The PDK used here is ASAP7 with modified .lib files: the timing, capacitance and power values were changed, while the .lef, .gds and wire RC files are unchanged. All results below are for the modified .lib, and differ from what the original PDK gives.

--- src/rtl/pipelined_icache_ctrl_pkg.sv ---
// Shared types for the pipelined instruction-cache controller.
package pipelined_icache_ctrl_pkg;

    typedef enum logic [1:0] {
        ST_IDLE,
        ST_LOOKUP,
        ST_MISS,
        ST_FLUSH
    } state_t;

    localparam logic ADDR_CPU  = 1'b0;
    localparam logic ADDR_PREV = 1'b1;

endpackage

--- src/rtl/pipelined_icache_ctrl_plru_tree.sv ---
// Tree-PLRU victim selection and hit update for one set.
module plru_tree #(
    parameter int WAYS = 4
) (
    input  logic [WAYS-1:0] i_valid,
    input  logic [WAYS-2:0] i_lru,
    input  logic [WAYS-1:0] i_hit_way,
    output logic [WAYS-1:0] o_victim,
    output logic [WAYS-2:0] o_lru_new
);

    localparam int LVL = $clog2(WAYS);

    always_comb begin : victim_sel
        logic           found;
        logic           b;
        logic [LVL-1:0] way;
        logic [LVL:0]   node;
        found = 1'b0;
        b     = 1'b0;
        way   = '0;
        node  = '0;
        for (int i = 0; i < WAYS; i++) begin
            if (!found && !i_valid[i]) begin
                found = 1'b1;
                way   = i[LVL-1:0];
            end
        end
        if (!found) begin
            for (int l = 0; l < LVL; l++) begin
                b = 1'b0;
                for (int n = 0; n < WAYS-1; n++) begin
                    if (node == (LVL+1)'(n)) b = i_lru[n];
                end
                way[LVL-1-l] = b;
                node = {node[LVL-1:0], 1'b1} + (LVL+1)'(b);
            end
        end
        o_victim      = '0;
        o_victim[way] = 1'b1;
    end

    // Each node on the hit path is made to point at the other subtree.
    always_comb begin : lru_upd
        logic           b;
        logic [LVL-1:0] hidx;
        logic [LVL:0]   node;
        hidx = '0;
        node = '0;
        b    = 1'b0;
        for (int i = 0; i < WAYS; i++) begin
            if (i_hit_way[i]) hidx = hidx | i[LVL-1:0];
        end
        o_lru_new = i_lru;
        for (int l = 0; l < LVL; l++) begin
            b = hidx[LVL-1-l];
            for (int n = 0; n < WAYS-1; n++) begin
                if (node == (LVL+1)'(n)) o_lru_new[n] = ~b;
            end
            node = {node[LVL-1:0], 1'b1} + (LVL+1)'(b);
        end
    end

endmodule

--- src/rtl/pipelined_icache_ctrl.sv ---
// Instruction-cache control FSM: hit/miss sequencing, line fill and flush walk.
module pipelined_icache_ctrl
    import pipelined_icache_ctrl_pkg::*;
#(
    parameter int WAYS  = 4,
    parameter int IDX_W = 3
) (
    input  logic             clk,
    input  logic             rst,
    input  logic             mem_read,
    output logic             mem_resp,
    input  logic             flush,
    output logic             flush_done,
    output logic             pmem_read,
    input  logic             pmem_resp,
    input  logic [WAYS-1:0]  s2_hit_way,
    input  logic [WAYS-1:0]  s2_valid,
    input  logic [WAYS-2:0]  s2_lru,
    output logic [WAYS-1:0]  fill_way,
    output logic             valid_datain,
    output logic             lru_load,
    output logic [WAYS-2:0]  lru_datain,
    output logic             addr_sel,
    output logic [IDX_W-1:0] flush_idx,
    output logic             flush_active
);

    localparam int              SETS = 2**IDX_W;
    localparam logic [IDX_W-1:0] LAST = IDX_W'(SETS-1);

    state_t           r_state;
    state_t           w_next;
    logic [IDX_W-1:0] r_flush_idx;
    logic             r_flush_pend;
    logic             r_drop;
    logic             r_flush_done;
    logic             w_hit;
    logic [WAYS-1:0]  w_victim;
    logic [WAYS-2:0]  w_lru_new;

    assign w_hit      = |s2_hit_way;
    assign flush_done = r_flush_done;

    plru_tree #(.WAYS(WAYS)) u_plru (
        .i_valid   (s2_valid),
        .i_lru     (s2_lru),
        .i_hit_way (s2_hit_way),
        .o_victim  (w_victim),
        .o_lru_new (w_lru_new)
    );

    always_ff @(posedge clk) begin
        if (rst) begin
            r_state      <= ST_IDLE;
            r_flush_idx  <= '0;
            r_flush_pend <= 1'b0;
            r_drop       <= 1'b0;
            r_flush_done <= 1'b0;
        end else begin
            r_state      <= w_next;
            r_flush_done <= (r_state == ST_FLUSH) && (r_flush_idx == LAST);
            if (r_state == ST_FLUSH)
                r_flush_idx <= (r_flush_idx == LAST) ? '0 : r_flush_idx + IDX_W'(1);
            if (w_next == ST_FLUSH)
                r_flush_pend <= 1'b0;
            else if (r_state == ST_MISS && flush)
                r_flush_pend <= 1'b1;
            // Remembers an abandoned fetch so the fill ends without a replay.
            r_drop <= (r_state == ST_MISS) && (r_drop || !mem_read);
        end
    end

    always_comb begin
        w_next       = r_state;
        mem_resp     = 1'b0;
        pmem_read    = 1'b0;
        fill_way     = '0;
        valid_datain = 1'b0;
        lru_load     = 1'b0;
        lru_datain   = '0;
        addr_sel     = ADDR_CPU;
        flush_idx    = '0;
        flush_active = 1'b0;
        unique case (r_state)
            ST_IDLE: begin
                if (flush)
                    w_next = ST_FLUSH;
                else if (mem_read)
                    w_next = w_hit ? ST_LOOKUP : ST_MISS;
            end
            ST_LOOKUP: begin
                if (mem_read && w_hit) begin
                    mem_resp   = 1'b1;
                    lru_load   = 1'b1;
                    lru_datain = w_lru_new;
                end
                if (flush)
                    w_next = ST_FLUSH;
                else if (!mem_read)
                    w_next = ST_IDLE;
                else if (!w_hit)
                    w_next = ST_MISS;
            end
            ST_MISS: begin
                addr_sel  = ADDR_PREV;
                pmem_read = 1'b1;
                if (pmem_resp) begin
                    fill_way     = w_victim;
                    valid_datain = 1'b1;
                    if (flush || r_flush_pend)
                        w_next = ST_FLUSH;
                    else if (r_drop || !mem_read)
                        w_next = ST_IDLE;
                    else
                        w_next = ST_LOOKUP;
                end
            end
            ST_FLUSH: begin
                flush_active = 1'b1;
                fill_way     = '1;
                flush_idx    = r_flush_idx;
                if (r_flush_idx == LAST)
                    w_next = ST_IDLE;
            end
            default: w_next = ST_IDLE;
        endcase
    end

endmodule

--- config.mk ---
export PLATFORM = asap7
export DESIGN_NAME = pipelined_icache_ctrl
export DESIGN_NICKNAME = d
export VERILOG_FILES = /design/src/rtl/pipelined_icache_ctrl_pkg.sv /design/src/rtl/pipelined_icache_ctrl_plru_tree.sv /design/src/rtl/pipelined_icache_ctrl.sv
export SDC_FILE = /design/constraint.sdc
export NUM_CORES = 1
export LEC_CHECK = 0
export BC_NLDM_LIB_FILES = /design/modified/asap7sc7p5t_AO_RVT_FF_nldm_211120.lib /design/modified/asap7sc7p5t_INVBUF_RVT_FF_nldm_220122.lib /design/modified/asap7sc7p5t_OA_RVT_FF_nldm_211120.lib /design/modified/asap7sc7p5t_SIMPLE_RVT_FF_nldm_211120.lib /design/modified/asap7sc7p5t_SEQ_RVT_FF_nldm_220123.lib
export BUFFER_PORTS_ARGS = -buffer_cell BUFx4_ASAP7_75t_R
export CORE_UTILIZATION = 46
export CORNER = BC
export DETAILED_ROUTE_END_ITERATION = 8
export PLACE_DENSITY = 0.85
export SETUP_SLACK_MARGIN = 30.0
export SLEW_MARGIN = 0
export SYNTH_ARGS = -nofsm -noshare
export SYNTH_HDL_FRONTEND = slang
export SYNTH_SLANG_ARGS = --single-unit
--- constraint.sdc ---
# times in ps, capacitances in fF
create_clock -name clk -period 180 [get_ports clk]
set_input_delay 27 -clock clk [delete_from_list [all_inputs] [get_ports clk]]
set_output_delay 27 -clock clk [all_outputs]
set_load 1 [all_outputs]
--- asap7_excerpts/config.mk ---
# Some lines of asap7/config.mk
# The design's config.mk overrides what is set with ?=.
export DONT_USE_CELLS          = *x1p*_ASAP7* *xp*_ASAP7*
export DONT_USE_CELLS          += SDF* ICG*
export IO_PLACER_H             ?= M4
export IO_PLACER_V             ?= M5
export PLACE_DENSITY ?= 0.60
export MIN_ROUTING_LAYER       ?= M2
export MIN_CLK_ROUTING_LAYER   ?= M4
export MAX_ROUTING_LAYER       ?= M7
--- asap7_excerpts/tech.lef ---
# Some lines of asap7/lef/asap7_tech_1x_201209.lef
LAYER M2
  TYPE ROUTING ;
  DIRECTION HORIZONTAL ;
  WIDTH 0.018 ;
  PITCH 0.045 0.036 ;
END M2
LAYER M3
  TYPE ROUTING ;
  DIRECTION VERTICAL ;
  PITCH 0.036 ;
  WIDTH 0.018 ;
END M3
LAYER M4
  TYPE ROUTING ;
  DIRECTION HORIZONTAL ;
  PITCH 0.048 ;
  WIDTH 0.024 ;
END M4
LAYER M5
  TYPE ROUTING ;
  DIRECTION VERTICAL ;
  PITCH 0.048 ;
  WIDTH 0.024 ;
END M5
LAYER M6
  TYPE ROUTING ;
  DIRECTION HORIZONTAL ;
  PITCH 0.064 ;
  WIDTH 0.032 ;
END M6
LAYER M7
  TYPE ROUTING ;
  DIRECTION VERTICAL ;
  PITCH 0.064 ;
  WIDTH 0.032 ;
  TYPE ROUTING ;
  DIRECTION VERTICAL ;
END M7
# Some lines of asap7/lef/asap7sc7p5t_28_R_1x_220121a.lef
SITE asap7sc7p5t
  CLASS CORE ;
  SIZE 0.054 BY 0.270 ;
END asap7sc7p5t
--- asap7_excerpts/setRC.tcl ---
# Some lines of asap7/setRC.tcl
# kohm/um and fF/um, for estimates until the routed wires are extracted.
set_layer_rc -layer M2 -resistance 4.62311E-02 -capacitance 1.84542E-01
set_layer_rc -layer M3 -resistance 3.63251E-02 -capacitance 1.53955E-01
set_layer_rc -layer M4 -resistance 2.03083E-02 -capacitance 1.89434E-01
set_layer_rc -layer M5 -resistance 1.93005E-02 -capacitance 1.71593E-01
set_layer_rc -layer M6 -resistance 1.18619E-02 -capacitance 1.76146E-01
set_layer_rc -layer M7 -resistance 1.25311E-02 -capacitance 1.47030E-01
set_wire_rc -signal -resistance 3.23151E-02 -capacitance 1.73323E-01
set_wire_rc -clock -resistance 5.13971E-02 -capacitance 1.44549E-01
--- asap7_excerpts/modified/cells.lib ---
/* Modified .lib (not the original ASAP7 values) */
/* An excerpt, not the whole library; the values are the modified ones that the flow read. Cells:
   for some kinds of gate, the type with the most total area after synthesis (run 1). It also covers
   part of the worst setup path after synthesis (run 1). Some of that path's arcs have their delay
   table, with only the index points near the path's slews and loads. The other tables are samples,
   cut to their first index points. Units and nominal conditions, the same in each file, are given
   once. Everything else is left out. */
/* /design/modified/asap7sc7p5t_AO_RVT_FF_nldm_211120.lib (modified) */
library (asap7sc7p5t_AO_RVT_FF_nldm_211120) {
  delay_model : table_lookup;
  capacitive_load_unit (1,ff);
  leakage_power_unit : "1pW";
  time_unit : "1ps";
  voltage_unit : "1V";
  nom_voltage : 0.77;
  lu_table_template (delay_template_7x7_x1) {
    variable_1 : input_net_transition;
    variable_2 : total_output_net_capacitance;
  }
  cell (AO21x1_ASAP7_75t_R) {
    area : 0.08748;
    leakage_power () {
      value : 194.376;
    }
    pin (Y) {
      direction : output;
      function : "(A1 * A2) + (B)";
      timing () {
        related_pin : "A1";
        timing_sense : positive_unate;
        timing_type : combinational;
        cell_rise (delay_template_7x7_x1) {
          index_1 ("5, 10, 20");
          index_2 ("0.72, 1.44, 2.88");
          values ( \
            "13.5361, 16.0332, 20.5059", \
            "14.4999, 17.0011, 21.4678", \
            "16.0956, 18.6426, 23.1569" \
          );
        }
      }
    }
    pin (A1) {
      direction : input;
      capacitance : 0.638608;
    }
    pin (A2) {
      direction : input;
      capacitance : 0.653198;
    }
    pin (B) {
      direction : input;
      capacitance : 0.653497;
    }
  }
}
/* /design/modified/asap7sc7p5t_INVBUF_RVT_FF_nldm_220122.lib (modified) */
library (asap7sc7p5t_INVBUF_RVT_FF_nldm_211120) {
  lu_table_template (delay_template_7x7_x1) {
    variable_1 : input_net_transition;
    variable_2 : total_output_net_capacitance;
  }
  cell (BUFx2_ASAP7_75t_R) {
    area : 0.0729;
    leakage_power () {
      value : 211.358;
    }
    pin (Y) {
      direction : output;
      function : "A";
    }
    pin (A) {
      direction : input;
      capacitance : 0.663598;
    }
  }
  cell (BUFx6f_ASAP7_75t_R) {
    area : 0.1458;
    pin (Y) {
      direction : output;
      function : "A";
      timing () {
        related_pin : "A";
        timing_sense : positive_unate;
        timing_type : combinational;
        cell_fall (delay_template_7x7_x1) {
          index_1 ("5, 10, 20");
          index_2 ("5.76, 11.52");
          values ( \
            "10.7673, 12.9873", \
            "12.1371, 14.3735", \
            "14.6486, 16.844" \
          );
        }
      }
    }
    pin (A) {
      direction : input;
      capacitance : 1.53313;
    }
  }
  cell (INVx1_ASAP7_75t_R) {
    area : 0.04374;
    leakage_power () {
      value : 57.0784;
    }
    pin (Y) {
      direction : output;
      function : "!A";
      timing () {
        related_pin : "A";
        timing_sense : negative_unate;
        timing_type : combinational;
        cell_rise (delay_template_7x7_x1) {
          index_1 ("5, 10");
          index_2 ("0.72, 1.44, 2.88");
          values ( \
            "5.35398, 7.38976, 11.3761", \
            "6.87759, 9.12331, 13.0917" \
          );
        }
      }
    }
    pin (A) {
      direction : input;
      capacitance : 0.711065;
    }
  }
}
/* /design/modified/asap7sc7p5t_OA_RVT_FF_nldm_211120.lib (modified) */
library (asap7sc7p5t_OA_RVT_FF_nldm_211120) {
  lu_table_template (delay_template_7x7_x1) {
    variable_1 : input_net_transition;
    variable_2 : total_output_net_capacitance;
  }
  cell (OA211x2_ASAP7_75t_R) {
    area : 0.11664;
    leakage_power () {
      value : 131.844;
    }
    pin (Y) {
      direction : output;
      function : "(A1 * B * C) + (A2 * B * C)";
      timing () {
        related_pin : "A1";
        timing_sense : positive_unate;
        timing_type : combinational;
        cell_rise (delay_template_7x7_x1) {
          index_1 ("5, 10");
          index_2 ("1.44, 2.88");
          values ( \
            "17.4231, 20.0191", \
            "18.7008, 21.2108" \
          );
        }
      }
    }
    pin (A1) {
      direction : input;
      capacitance : 0.579048;
    }
    pin (A2) {
      direction : input;
      capacitance : 0.610348;
    }
    pin (B) {
      direction : input;
      capacitance : 0.467608;
    }
    pin (C) {
      direction : input;
      capacitance : 0.478569;
    }
  }
}
/* /design/modified/asap7sc7p5t_SIMPLE_RVT_FF_nldm_211120.lib (modified) */
library (asap7sc7p5t_SIMPLE_RVT_FF_nldm_250407) {
  lu_table_template (delay_template_7x7) {
    variable_1 : input_net_transition;
    variable_2 : total_output_net_capacitance;
  }
  power_lut_template (power_template_7x7) {
    variable_1 : input_transition_time;
    variable_2 : total_output_net_capacitance;
  }
  cell (AND2x2_ASAP7_75t_R) {
    area : 0.08748;
    pin (Y) {
      direction : output;
      function : "(A * B)";
      timing () {
        related_pin : "B";
        timing_sense : positive_unate;
        timing_type : combinational;
        cell_rise (delay_template_7x7) {
          index_1 ("5, 10");
          index_2 ("1.44, 2.88");
          values ( \
            "14.6981, 17.2346", \
            "16.1675, 18.693" \
          );
        }
      }
    }
    pin (A) {
      direction : input;
      capacitance : 0.565527;
    }
    pin (B) {
      direction : input;
      capacitance : 0.577011;
    }
  }
  cell (AND3x1_ASAP7_75t_R) {
    area : 0.08748;
    cell_leakage_power : 78.6684;
    leakage_power () {
      value : 78.6684;
    }
    pin (Y) {
      direction : output;
      function : "(A * B * C)";
      internal_power () {
        related_pin : "C";
        rise_power (power_template_7x7) {
          index_1 ("5, 10, 20");
          index_2 ("0.72, 1.44, 2.88");
          values ( \
            "0.296942, 0.305006, 0.314737", \
            "0.288187, 0.296164, 0.305925", \
            "0.280063, 0.285281, 0.293977" \
          );
        }
      }
    }
    pin (A) {
      direction : input;
      capacitance : 0.653322;
    }
    pin (B) {
      direction : input;
      capacitance : 0.612447;
    }
    pin (C) {
      direction : input;
      capacitance : 0.645417;
    }
  }
  cell (NAND2x1_ASAP7_75t_R) {
    area : 0.08748;
    cell_leakage_power : 174.524;
    leakage_power () {
      value : 174.524;
    }
    pin (Y) {
      direction : output;
      function : "(!A) + (!B)";
      timing () {
        related_pin : "A";
        timing_sense : negative_unate;
        timing_type : combinational;
        cell_rise (delay_template_7x7) {
          index_1 ("5, 10");
          index_2 ("0.72, 1.44, 2.88");
          values ( \
            "5.81621, 7.3179, 10.237", \
            "7.04549, 8.55615, 11.4951" \
          );
        }
      }
    }
    pin (A) {
      direction : input;
      capacitance : 0.884764;
    }
    pin (B) {
      direction : input;
      capacitance : 0.886051;
    }
  }
  cell (NOR2x1_ASAP7_75t_R) {
    area : 0.08748;
    cell_leakage_power : 87.1585;
    leakage_power () {
      value : 87.1585;
    }
    pin (Y) {
      direction : output;
      function : "(!A * !B)";
      timing () {
        related_pin : "A";
        timing_sense : negative_unate;
        timing_type : combinational;
        cell_rise (delay_template_7x7) {
          index_1 ("5, 10, 20");
          index_2 ("0.72, 1.44");
          values ( \
            "7.34494, 9.38989", \
            "8.66425, 10.7745", \
            "10.3639, 12.8799" \
          );
        }
      }
      internal_power () {
        related_pin : "B";
        rise_power (power_template_7x7) {
          index_1 ("5, 10, 20");
          index_2 ("0.72, 1.44");
          values ( \
            "0.530327, 0.542583", \
            "0.516701, 0.526865", \
            "0.514293, 0.51945" \
          );
        }
      }
    }
    pin (A) {
      direction : input;
      capacitance : 1.10033;
    }
    pin (B) {
      direction : input;
      capacitance : 1.11523;
    }
  }
  cell (OR2x2_ASAP7_75t_R) {
    area : 0.08748;
    pin (Y) {
      direction : output;
      function : "(A) + (B)";
      timing () {
        related_pin : "B";
        timing_sense : positive_unate;
        timing_type : combinational;
        cell_fall (delay_template_7x7) {
          index_1 ("10, 20, 40");
          index_2 ("1.44, 2.88");
          values ( \
            "15.9441, 18.1506", \
            "18.6704, 20.8645", \
            "22.8202, 25.0943" \
          );
        }
      }
    }
    pin (A) {
      direction : input;
      capacitance : 0.648754;
    }
    pin (B) {
      direction : input;
      capacitance : 0.646407;
    }
  }
  cell (OR3x1_ASAP7_75t_R) {
    area : 0.08748;
    cell_leakage_power : 92.4645;
    leakage_power () {
      value : 92.4645;
    }
    pin (Y) {
      direction : output;
      function : "(A) + (B) + (C)";
    }
    pin (A) {
      direction : input;
      capacitance : 0.738675;
    }
    pin (B) {
      direction : input;
      capacitance : 0.692901;
    }
    pin (C) {
      direction : input;
      capacitance : 0.730283;
    }
  }
  cell (XNOR2x2_ASAP7_75t_R) {
    area : 0.16038;
    cell_leakage_power : 356.583;
    leakage_power () {
      value : 356.583;
    }
    pin (Y) {
      direction : output;
      function : "(A * B) + (!A * !B)";
    }
    pin (A) {
      direction : input;
      capacitance : 1.09306;
    }
    pin (B) {
      direction : input;
      capacitance : 1.02448;
    }
  }
  cell (XOR2x2_ASAP7_75t_R) {
    area : 0.16038;
    pin (Y) {
      direction : output;
      function : "(A * !B) + (!A * B)";
      timing () {
        related_pin : "B";
        timing_sense : non_unate;
        timing_type : combinational;
        cell_rise (delay_template_7x7) {
          index_1 ("10, 20");
          index_2 ("1.44, 2.88");
          values ( \
            "30.2166, 33.3412", \
            "33.7392, 36.8611" \
          );
        }
      }
    }
    pin (A) {
      direction : input;
      capacitance : 1.00578;
    }
    pin (B) {
      direction : input;
      capacitance : 1.09256;
    }
  }
}
/* /design/modified/asap7sc7p5t_SEQ_RVT_FF_nldm_220123.lib (modified) */
library (asap7sc7p5t_SEQ_RVT_FF_nldm_220123) {
  lu_table_template (delay_template_7x7) {
    variable_1 : input_net_transition;
    variable_2 : total_output_net_capacitance;
  }
  power_lut_template (passive_power_template_7x1) {
    variable_1 : input_transition_time;
  }
  cell (DFFHQNx1_ASAP7_75t_R) {
    area : 0.2916;
    leakage_power () {
      value : 218.512;
    }
    pin (QN) {
      direction : output;
      function : "IQN";
      timing () {
        related_pin : "CLK";
        timing_sense : non_unate;
        timing_type : rising_edge;
        cell_fall (delay_template_7x7) {
          index_1 ("5, 10, 20");
          index_2 ("1.44, 2.88, 5.76");
          values ( \
            "27.9154, 32.4211, 39.3319", \
            "29.1073, 33.6141, 40.5241", \
            "31.2258, 35.7278, 42.6401" \
          );
        }
      }
    }
    pin (CLK) {
      direction : input;
      capacitance : 0.448929;
      internal_power () {
        when : "(!D * !QN)";
        fall_power (passive_power_template_7x1) {
          index_1 ("5, 10");
          values ( \
            "0.489058, 0.485111" \
          );
        }
      }
    }
    pin (D) {
      direction : input;
      capacitance : 0.534361;
    }
    ff (IQN,IQNN) {
      clocked_on : "CLK";
      next_state : "!D";
    }
  }
}
The following results are with the modified .lib, not the original.
Word-level counts from Yosys, hierarchy flattened

Index checks and enable logic that the tools add are counted.

Muxes and demuxes: 42
Add/sub/neg operators: 3
Equal/unequal tests: 9
Magnitude comparators: 2
Reduce and logical (&&, ||, !) cells: 21
Bitwise logic cells: 2

Operator list:

| kind                  | count |
|---|---|
| $mux W2               | 14 |
| $mux W1               | 20 |
| $mux W3               | 4 |
| $logic_and A1 B1 Y1   | 8 |
| $pmux W2 S4           | 1 |
| $pmux W4 S2           | 1 |
| $eq A2 B2 Y1 const B  | 3 |
| $eq A3 B1 Y1 const B  | 2 |
| $eq A3 B2 Y1 const B  | 2 |
| $logic_not A1 Y1      | 6 |
| $logic_not A3 Y1      | 2 |
| $add A1 B1 Y2 const A | 2 |
| $mux W4               | 1 |
| $reduce_or A4 Y1      | 1 |
| $add A3 B1 Y3 const B | 1 |
| $eq A3 B3 Y1 const B  | 1 |
| $lt A2 B3 Y1 const B  | 1 |
| $demux W1 S2          | 1 |
| $eq A2 B1 Y1 const B  | 1 |
| $ge A2 B1 Y1 const B  | 1 |
| $logic_not A2 Y1      | 1 |
| $logic_or A1 B1 Y1    | 2 |
| $not A1 Y1            | 2 |
| $reduce_or A2 Y1      | 1 |

Input port bits: 16
Output and inout bits: 17
Flip-flop bits (word level): 8
Word-level logic and storage cells: 84

Logic depth before layout (Yosys ltp)

Gate-level depths: netlist (run 1).

Depth in word-level cells: 16
Mapped depth: 6
Mapped depth without buffers: 5

Cells and area by module

From an unflattened synthesis (run 1), not the netlist that was laid out.

Cell total of the unflattened synthesis: 83
Area total of the unflattened synthesis: 9.025 sq um

By module, submodules not included:

| module                | cells an instance | sequential area each (sq um) | area each (sq um) | times used |
|---|---|---|---|---|
| pipelined_icache_ctrl | 63                | 2.333                        | 7.275             | 1 |
| plru_tree             | 20                | 0.000                        | 1.750             | 1 |

Least setup slack after synthesis (run 1)

OpenSTA, ideal clock, no wires.

Path kind: register to register
Start point: register r_state[0]
End point: register r_flush_idx[2]
Library setup time: 11.7 ps
Stages on the path, launching flop included: 6
Arrival time: 133.3 ps
Path buffers: 1
Path slack: 35.0 ps
Cell sequence: DFFHQNx1 OR2x2 BUFx6f OR3x2 XOR2x2 AND2x2

Cells in the longest elaborated chain, start to end: 1

RTL lines:

| what                     | line                        | source |
|---|---|---|
| start: declaration       | pipelined_icache_ctrl.sv:31 | `state_t r_state;` |
| start signal: assignment | pipelined_icache_ctrl.sv:60 | `r_state <= w_next;` |
| $eq A2 B2 Y1             | pipelined_icache_ctrl.sv:62 | `if (r_state == ST_FLUSH)` |
| end signal: assignment   | pipelined_icache_ctrl.sv:63 | `r_flush_idx <= (r_flush_idx == LAST) ? '0 : r_flush_idx + IDX_W'(1);` |
| end: declaration         | pipelined_icache_ctrl.sv:33 | `logic [IDX_W-1:0] r_flush_idx;` |

Every way passes these cells.
A chain may end at the register's enable or synchronous reset.

Worst setup path after layout (run 1)

Start point: register r_state[1]
End point: output port fill_way[1]

Cells in the longest elaborated chain, start to end: 2
Elaborated cells between the ends (all ways): 3
Classes of those cells: eq/ne (2); mux (1)

RTL lines:

| what             | line                        | source |
|---|---|---|
| $eq A2 B2 Y1     | pipelined_icache_ctrl.sv:84 | `unique case (r_state)` |
| $pmux W4 S2 (*)  | pipelined_icache_ctrl.sv:84 |  |
| end: declaration | pipelined_icache_ctrl.sv:19 | `output logic [WAYS-1:0] fill_way,` |

Every way passes the cells marked *; elsewhere a longest branch is shown, timed or not.

Cells and area after synthesis (run 1), for the excerpt's cell types

Instances and area:

| cell type                    | count | area (sq um) |
|---|---|---|
| DFFHQNx1                     | 8     | 2.333 |
| NOR2x1                       | 8     | 0.700 |
| AND3x1                       | 7     | 0.612 |
| INVx1                        | 14    | 0.612 |
| OA211x2                      | 4     | 0.467 |
| AO21x1                       | 5     | 0.437 |
| NAND2x1                      | 4     | 0.350 |
| AND2x2                       | 3     | 0.262 |
| OR3x1                        | 3     | 0.262 |
| XNOR2x2                      | 1     | 0.160 |
| XOR2x2                       | 1     | 0.160 |
| BUFx2                        | 2     | 0.146 |
| BUFx6f                       | 1     | 0.146 |
| OR2x2                        | 1     | 0.087 |
| types not in the excerpt (9) | 14    | 1.822 |
| total                        | 76    | 8.558 |

Cell delays on the worst setup path before layout (run 1)

OpenSTA, ideal clock, no wires.

Path kind: register to register
Launch clock arrival: 0.0 ps

Arc by arc:

| cell type | timing arc | edge in and out | slew at the input (ps) | fanout | load (fF) | arc delay (ps) |
|---|---|---|---|---|---|---|
| DFFHQNx1  | CLK -> QN  | rise -> fall    | 0.0                    | 4      | 3.73      | 33.3 |
| OR2x2     | B -> Y     | fall -> fall    | 22.4                   | 1      | 1.53      | 19.3 |
| BUFx6f    | A -> Y     | fall -> fall    | 7.6                    | 6      | 10.54     | 13.3 |
| OR3x2     | C -> Y     | fall -> fall    | 10.0                   | 3      | 2.42      | 24.6 |
| XOR2x2    | B -> Y     | fall -> rise    | 11.6                   | 1      | 0.58      | 28.9 |
| AND2x2    | B -> Y     | rise -> rise    | 7.9                    | 1      | 0.53      | 13.9 |

Arrival time: 133.3 ps
Required time: 168.3 ps
Path slack: 35.0 ps

The following results are with the modified .lib, not the original.
==> impl_metrics.py, run 1 <==
metrics = {
    "outcome": {
        "status": "finished, final reports clean",
    },
    "global_route": {
        "top_usage_layer": "M3",
        "use_m2": 0.1035,
        "use_m3": 0.1360,
        "grt_pass1_wl_um": 333,
        "track_usage": 0.06353,
        "first_global_vias": 825,
        "m4_usage": 0.03711,
        "overflow": 0,
        "grt_max_degree": 8,
    },
    "sta": {
        "finalHoldViolCount": 0,
        "whs_ps": 19.63,
        "rsz0062_at_grt": "yes",
        "min_period_ps": 156.8,
        "worst_pin_slew_ps": 31.55,
        "slew-limit-headroom": 0.9014,
        "timing.setup.tns_ps": 0,
        "timing.fmax_mhz": 6377,
        "fin_skew_ps": 1.072,
        "fin_crit_sh": 0.8711,
        "final_max_slew_viol_count": 0,
        "setup_violations": 0,
    },
    "clocking": {
        "clk_latency_ps": 22,
        "path_clk_slew_ps": 9,
        "cts_made_buffers": 3,
        "clockRootBuffer": "BUFx2",
        "clk_path_buf_depth": 2,
        "clock_sink_count": 8,
        "cts_tree": "built",
        "h-tree-depth": 1,
    },
    "setup_path": {
        "cp.required_ps": 153,
        "worstPathMaxFanout": 7,
        "worst_r2r_path_depth": 5,
        "rr_startpoint": "r_state[1]$_SDFF_PP0_",
        "crit_type": "flop to primary output",
        "crit_start": "r_state[1]$_SDFF_PP0_",
        "endpoint": "fill_way[1]",
        "endpoint_kind": "primary output",
        "r2r_slack_ps": 34,
        "cp_data_arrival_time_ps": 130,
        "r2r-end": "r_flush_idx[2]$_SDFFE_PP0P_",
        "startpoint_type": "flop",
    },
    "min_path": {
        "hold_depth": 2,
        "worstHoldPathType": "primary input to flop",
    },
    "drt": {
        "drtIter0Drc": 6,
        "first_pass_iters": 2,
        "routedWlPerCell_um": 1.347,
        "drcViolationCount": 0,
        "vias": 826,
        "drtAntennaViolNets": 0,
        "viasPerCell": 5.619,
        "wl_um": 198,
    },
    "synthesis": {
        "netlist_instances": 76,
        "synth_area_um2": 8.558,
        "ys_types": 23,
        "synthesis.nets": 92,
        "syn_avg_cell_area_um2": 0.1126,
        "synth-seq-area-share": 0.2726,
        "synth_seq_cells": 8,
        "yosys_warnings": 1,
    },
    "die": {
        "die_area_um2": 39.85,
        "start_util": 0.4953,
        "core_area_um2": 17.28,
        "die_width_um": 6.313,
        "rows": 15,
        "die_h_um": 6.313,
        "pin_count": 33,
    },
    "cells_and_area": {
        "final_common_cell": "BUFx4",
        "final_cell_mix": "26 x BUFx4, 12 x INVx1, 8 x NOR2x1, 8 x BUFx3, 7 x AND3x1",
        "syn_to_final_growth_pct": 62.53,
        "antenna_cells": 0,
        "layout-drive-gt1-share": 0.5556,
        "final_cells": 147,
        "finalNetCount": 135,
    },
    "power_and_ir_drop": {
        "p_leak_nw": 19.21,
        "internal_power_w": 0.00009751,
        "p_per_area_mw_per_mm2": 11340,
        "p_clk_frac": 0.232,
        "p_switching_w": 0.00006017,
        "peakVddDrop_v": 0.004026,
        "p_seq_frac": 0.344,
        "switching_share": 0.3816,
        "pwr-share-comb": 0.423,
    },
    "placed_design": {
        "detailed_place_hpwl_um": 165.5,
        "port_buffers": 32,
        "gp_congestion": 0.4814,
        "dp_cells": 135,
    },
    "job": {
        "cap_violations": 0,
    },
}
what timing repair did:
action / CTS / global route
cloned: 0 / 0
hold buffers: 0 / 0
resized for setup: 15 / 0
pin swaps: 8 / 4
endpoints found under the setup margin: 9 / 13
setup buffers: 6 / 3
synthesized netlist by cell type (all sizes together):
library cell,n,share of area
AND2,3,0.031
AND3,7,0.072
AO21,5,0.051
AO221,1,0.017
AOI22,1,0.017
AOI221,1,0.024
BUF,3,0.034
DFFHQN,8,0.27
INV,15,0.089
NAND2,4,0.041
NAND3,2,0.037
NOR2,8,0.082
OA21,2,0.024
OA211,4,0.055
OAI21,3,0.041
OR2,1,0.010
OR3,5,0.055
OR4,1,0.012
XNOR2,1,0.019
XOR2,1,0.019
state kept, by name (all words and copies together) (netlist names):
name and flops:
flush_done 1, r_state 2, r_flush_pend 1, r_drop 1, r_flush_idx 3
routing by layer:
metal / vias to the layer above / wire [um]
M7: - / 0
M6: 0 / 0
M5: 0 / 17
M4: 28 / 20
M3: 64 / 100
M2: 400 / 59
M1: 334 / -
worst max-delay path, cell delays in order (launching register included):
cell	delay, ps
DFFHQNx2	35
BUFx3	15
OR2x6	20
INVx8	8
AO21x1	13
BUFx4	14
worst min path at each step:
| stage | start | end |
|---|---|---|
| 2_1_floorplan | rst | r_state[1]$_SDFF_PP0_ |
| 3_3_place_gp | r_drop$_SDFF_PP0_ | r_drop$_SDFF_PP0_ |
| 3_5_place_dp | r_drop$_SDFF_PP0_ | r_drop$_SDFF_PP0_ |
| 4_1_cts | rst | r_state[0]$_SDFF_PP0_ |
| 5_1_grt | rst | r_state[0]$_SDFF_PP0_ |
| 6_report | rst | r_state[0]$_SDFF_PP0_ |
cell families after synthesis:
| group | after synthesis | share of synthesized area |
|---|---|---|
| AO/OA/AOI/OAI | 17 | 0.2283 |
| AND/OR/NAND/NOR | 31 | 0.3390 |
| buffers and inverters | 18 | 0.1227 |
| flip-flops | 8 | 0.2726 |
| XOR/XNOR | 2 | 0.03748 |
power groups by stage:
stage,Sequential (W),Clock [W],Combinational (W)
after detailed placement,0.0000544,0,0.0000552
after global routing,0.0000546,0.0000378,0.0000700
after CTS,0.0000543,0.0000362,0.0000646
final,0.0000543,0.0000366,0.0000667
after floorplan,0.0000539,0,0.0000321
after global placement,0.0000543,0,0.0000546
stage by stage:
stage	area, um^2	power, W	util	setup WS, ps
after floorplan	8.558	0.00008594	-	34.96
after global placement	12.41	0.0001089	0.7181	21.86
after detailed placement	12.41	0.0001096	0.7181	21.20
after CTS	13.65	0.0001552	0.7899	24.49
after global routing	13.91	0.0001624	0.8051	20.52
final	13.91	0.0001577	0.8051	23.20
final cells by class:
class,count,area [um^2]
multi-input cells,50,5.453
repair buffers,41,4.199
fillers,83,3.368
flip-flops and latches,8,2.362
well taps,30,0.8748
inverters,15,0.8019
clock buffers,3,0.2187
(Power assumes the default switching activity.)
==> run 2, diff against run 1 <==
- CORE_UTILIZATION: 46 -> 41
- PLACE_DENSITY: 0.85 -> 0.81
- clock period: 180 -> 133 ps (I/O delays scaled with it)
The following results are with the modified .lib, not the original.
==> run 2 against run 1 <==
Net effect: sequential power is 29% higher; non-clock buffer count increased by 16; first-iteration DRC count grew 120%; setup slack worse by 43 ps; global-route usage increased by 0.088 points; clock-buffer cell count is the same; clock power increased by 33%; clock skew is 0.25 ps lower; the flow now finishes with violations (setup timing); via count rose by 8.4%; critical path depth is 1 higher; sequential cell count unchanged; die area is 8.2% higher.
==> impl_metrics.py, run 2 (synthesis gave the netlist of run 1 again) <==
metrics = {
    "outcome": {
        "status": "complete, but fails checks",
        "violations": "setup timing",
    },
    "sta": {
        "whs_ps": 11.51,
        "worst_pin_slew_ps": 27.45,
        "fin_skew_ps": 0.8254,
        "slew-limit-headroom": 0.9142,
        "min_period_ps": 153.2,
        "timing.fmax_mhz": 6527,
        "setup_violations": 19,
        "layout_setup_ws_ps": -20.20,
        "fin_crit_sh": 1.152,
        "rsz0062_at_grt": "yes",
        "finalHoldViolCount": 0,
        "final_max_slew_viol_count": 0,
    },
    "clocking": {
        "path_clk_slew_ps": 8,
        "clk_path_buf_depth": 2,
        "hold_buffers": 0,
        "cts_tree": "built",
        "clockRootBuffer": "BUFx2",
        "cts_made_buffers": 3,
        "clk_latency_ps": 22,
        "h-tree-depth": 1,
        "clock_sink_count": 8,
    },
    "cells_and_area": {
        "finalNetCount": 151,
        "largest_reg_flops": 3,
        "fin_area_um2": 16.15,
        "reg_top3": "r_flush_idx: 3 flops, r_state: 2 flops",
        "syn_to_final_growth_pct": 88.77,
        "layout-drive-gt1-share": 0.6316,
        "multi_input_area_um2": 5.672,
        "post-route-util": 0.8244,
        "largest-register": "r_flush_idx",
        "num-fill-cells": 88,
        "seqCellArea_um2": 2.333,
        "final_cell_mix": "20 x BUFx3, 17 x BUFx4, 11 x INVx1",
        "antenna_cells": 0,
        "final_common_cell": "BUFx3",
    },
    "die": {
        "core_area_um2": 19.60,
        "rows": 16,
        "pin_count": 33,
        "die_width_um": 6.568,
        "die_area_um2": 43.14,
        "start_util": 0.4367,
        "die_h_um": 6.568,
    },
    "global_route": {
        "first_global_vias": 851,
        "grt_max_degree": 7,
        "grt_pass1_wl_um": 348,
        "overflow": 0,
        "track_usage": 0.06442,
    },
    "min_path": {
        "worstHoldPathType": "primary input to flop",
        "hold_depth": 2,
    },
    "power_and_ir_drop": {
        "pwr-share-comb": 0.500,
        "p_seq_frac": 0.295,
        "switching_share": 0.3803,
        "p_leak_nw": 25.93,
        "p_per_area_mw_per_mm2": 14650,
        "internal_power_w": 0.0001466,
        "p_switching_w": 0.00008999,
        "peakVddDrop_v": 0.004601,
        "p_clk_frac": 0.205,
        "total_power_w": 0.0002366,
    },
    "placed_design": {
        "dp_slack_ps": -8.696,
        "gp_congestion": 0.4754,
        "dpl-instance-area_um2": 13.92,
        "detailed_place_hpwl_um": 166.2,
        "port_buffers": 32,
    },
    "drt": {
        "first_pass_iters": 2,
        "drtAntennaViolNets": 0,
        "m3_length_um": 105,
        "routedWlPerCell_um": 1.370,
        "drtIter0Drc": 13,
        "viasPerCell": 5.424,
        "wl_um": 226,
        "topRoutingLayerUsed": "M5",
        "wirelength_m2_um": 81,
        "m4_length_um": 26,
        "drcViolationCount": 0,
        "vias": 895,
    },
    "setup_path": {
        "cp_data_arrival_time_ps": 133,
        "cp.required_ps": 113,
        "worstPathMaxFanout": 6,
        "crit_type": "flop to primary output",
        "worst_r2r_path_depth": 6,
        "endpoint_kind": "primary output",
        "startpoint_type": "flop",
    },
    "job": {
        "cap_violations": 0,
    },
}
## run 2: routing by layer
metal	GRT usage	vias to the layer above
M7	0	-
M5	0.03651	0
M3	0.1229	63
M6	0	0
M4	0.02772	22
M1	-	364
M2	0.1299	446
## run 2: through the flow
stage / setup TNS (ps) / cells
6_report: -199.3 / 165
5_1_grt: -269.2 / 165
4_1_cts: -167.1 / 163
3_5_place_dp: -44.15 / 153
3_3_place_gp: -38.05 / 153
2_1_floorplan: -11.90 / 76
## run 2: layout make-up
class / instances / share of cell area
tap: 32 / 0.05776
sequential: 8 / 0.1444
inverter: 15 / 0.04964
multi-input combinational: 50 / 0.3511
clock buffer: 3 / 0.01354
timing repair buffer: 57 / 0.3836
## run 2: power groups by stage
| stage | Clock [W] | Combinational (W) | Sequential [W] |
|---|---|---|---|
| final | 0.0000485 | 0.000118 | 0.0000698 |
| after detailed placement | 0 | 0.0000929 | 0.0000709 |
| after floorplan | 0 | 0.0000436 | 0.0000729 |
| after global placement | 0 | 0.0000919 | 0.0000708 |
| after global routing | 0.0000538 | 0.000123 | 0.0000700 |
| after CTS | 0.0000495 | 0.000112 | 0.0000698 |
## run 2: worst max-delay path, stage by stage (launching register included)
cell	delay (ps)
DFFHQNx1	36
OR2x2	18
BUFx6f	11
INVx8	4
BUFx6f	10
AO21x1	17
BUFx5	13
## run 2: final timing paths
path	from	endpoint	slack, ps
max	r_state[1]$_SDFF_PP0_	fill_way[1]	-20
min	rst	r_state[0]$_SDFF_PP0_	12
max reg2reg	r_state[1]$_SDFF_PP0_	r_flush_idx[2]$_SDFFE_PP0P_	-20
min reg2reg	r_drop$_SDFF_PP0_	r_drop$_SDFF_PP0_	36
## run 2: timing repair
action | CTS | global route
setup buffers | 7 | 2
endpoints found under the hold margin | 0 | 0
endpoints found under the setup margin | 23 | 24
pin swaps | 8 | 5
gates resized for setup | 31 | 5
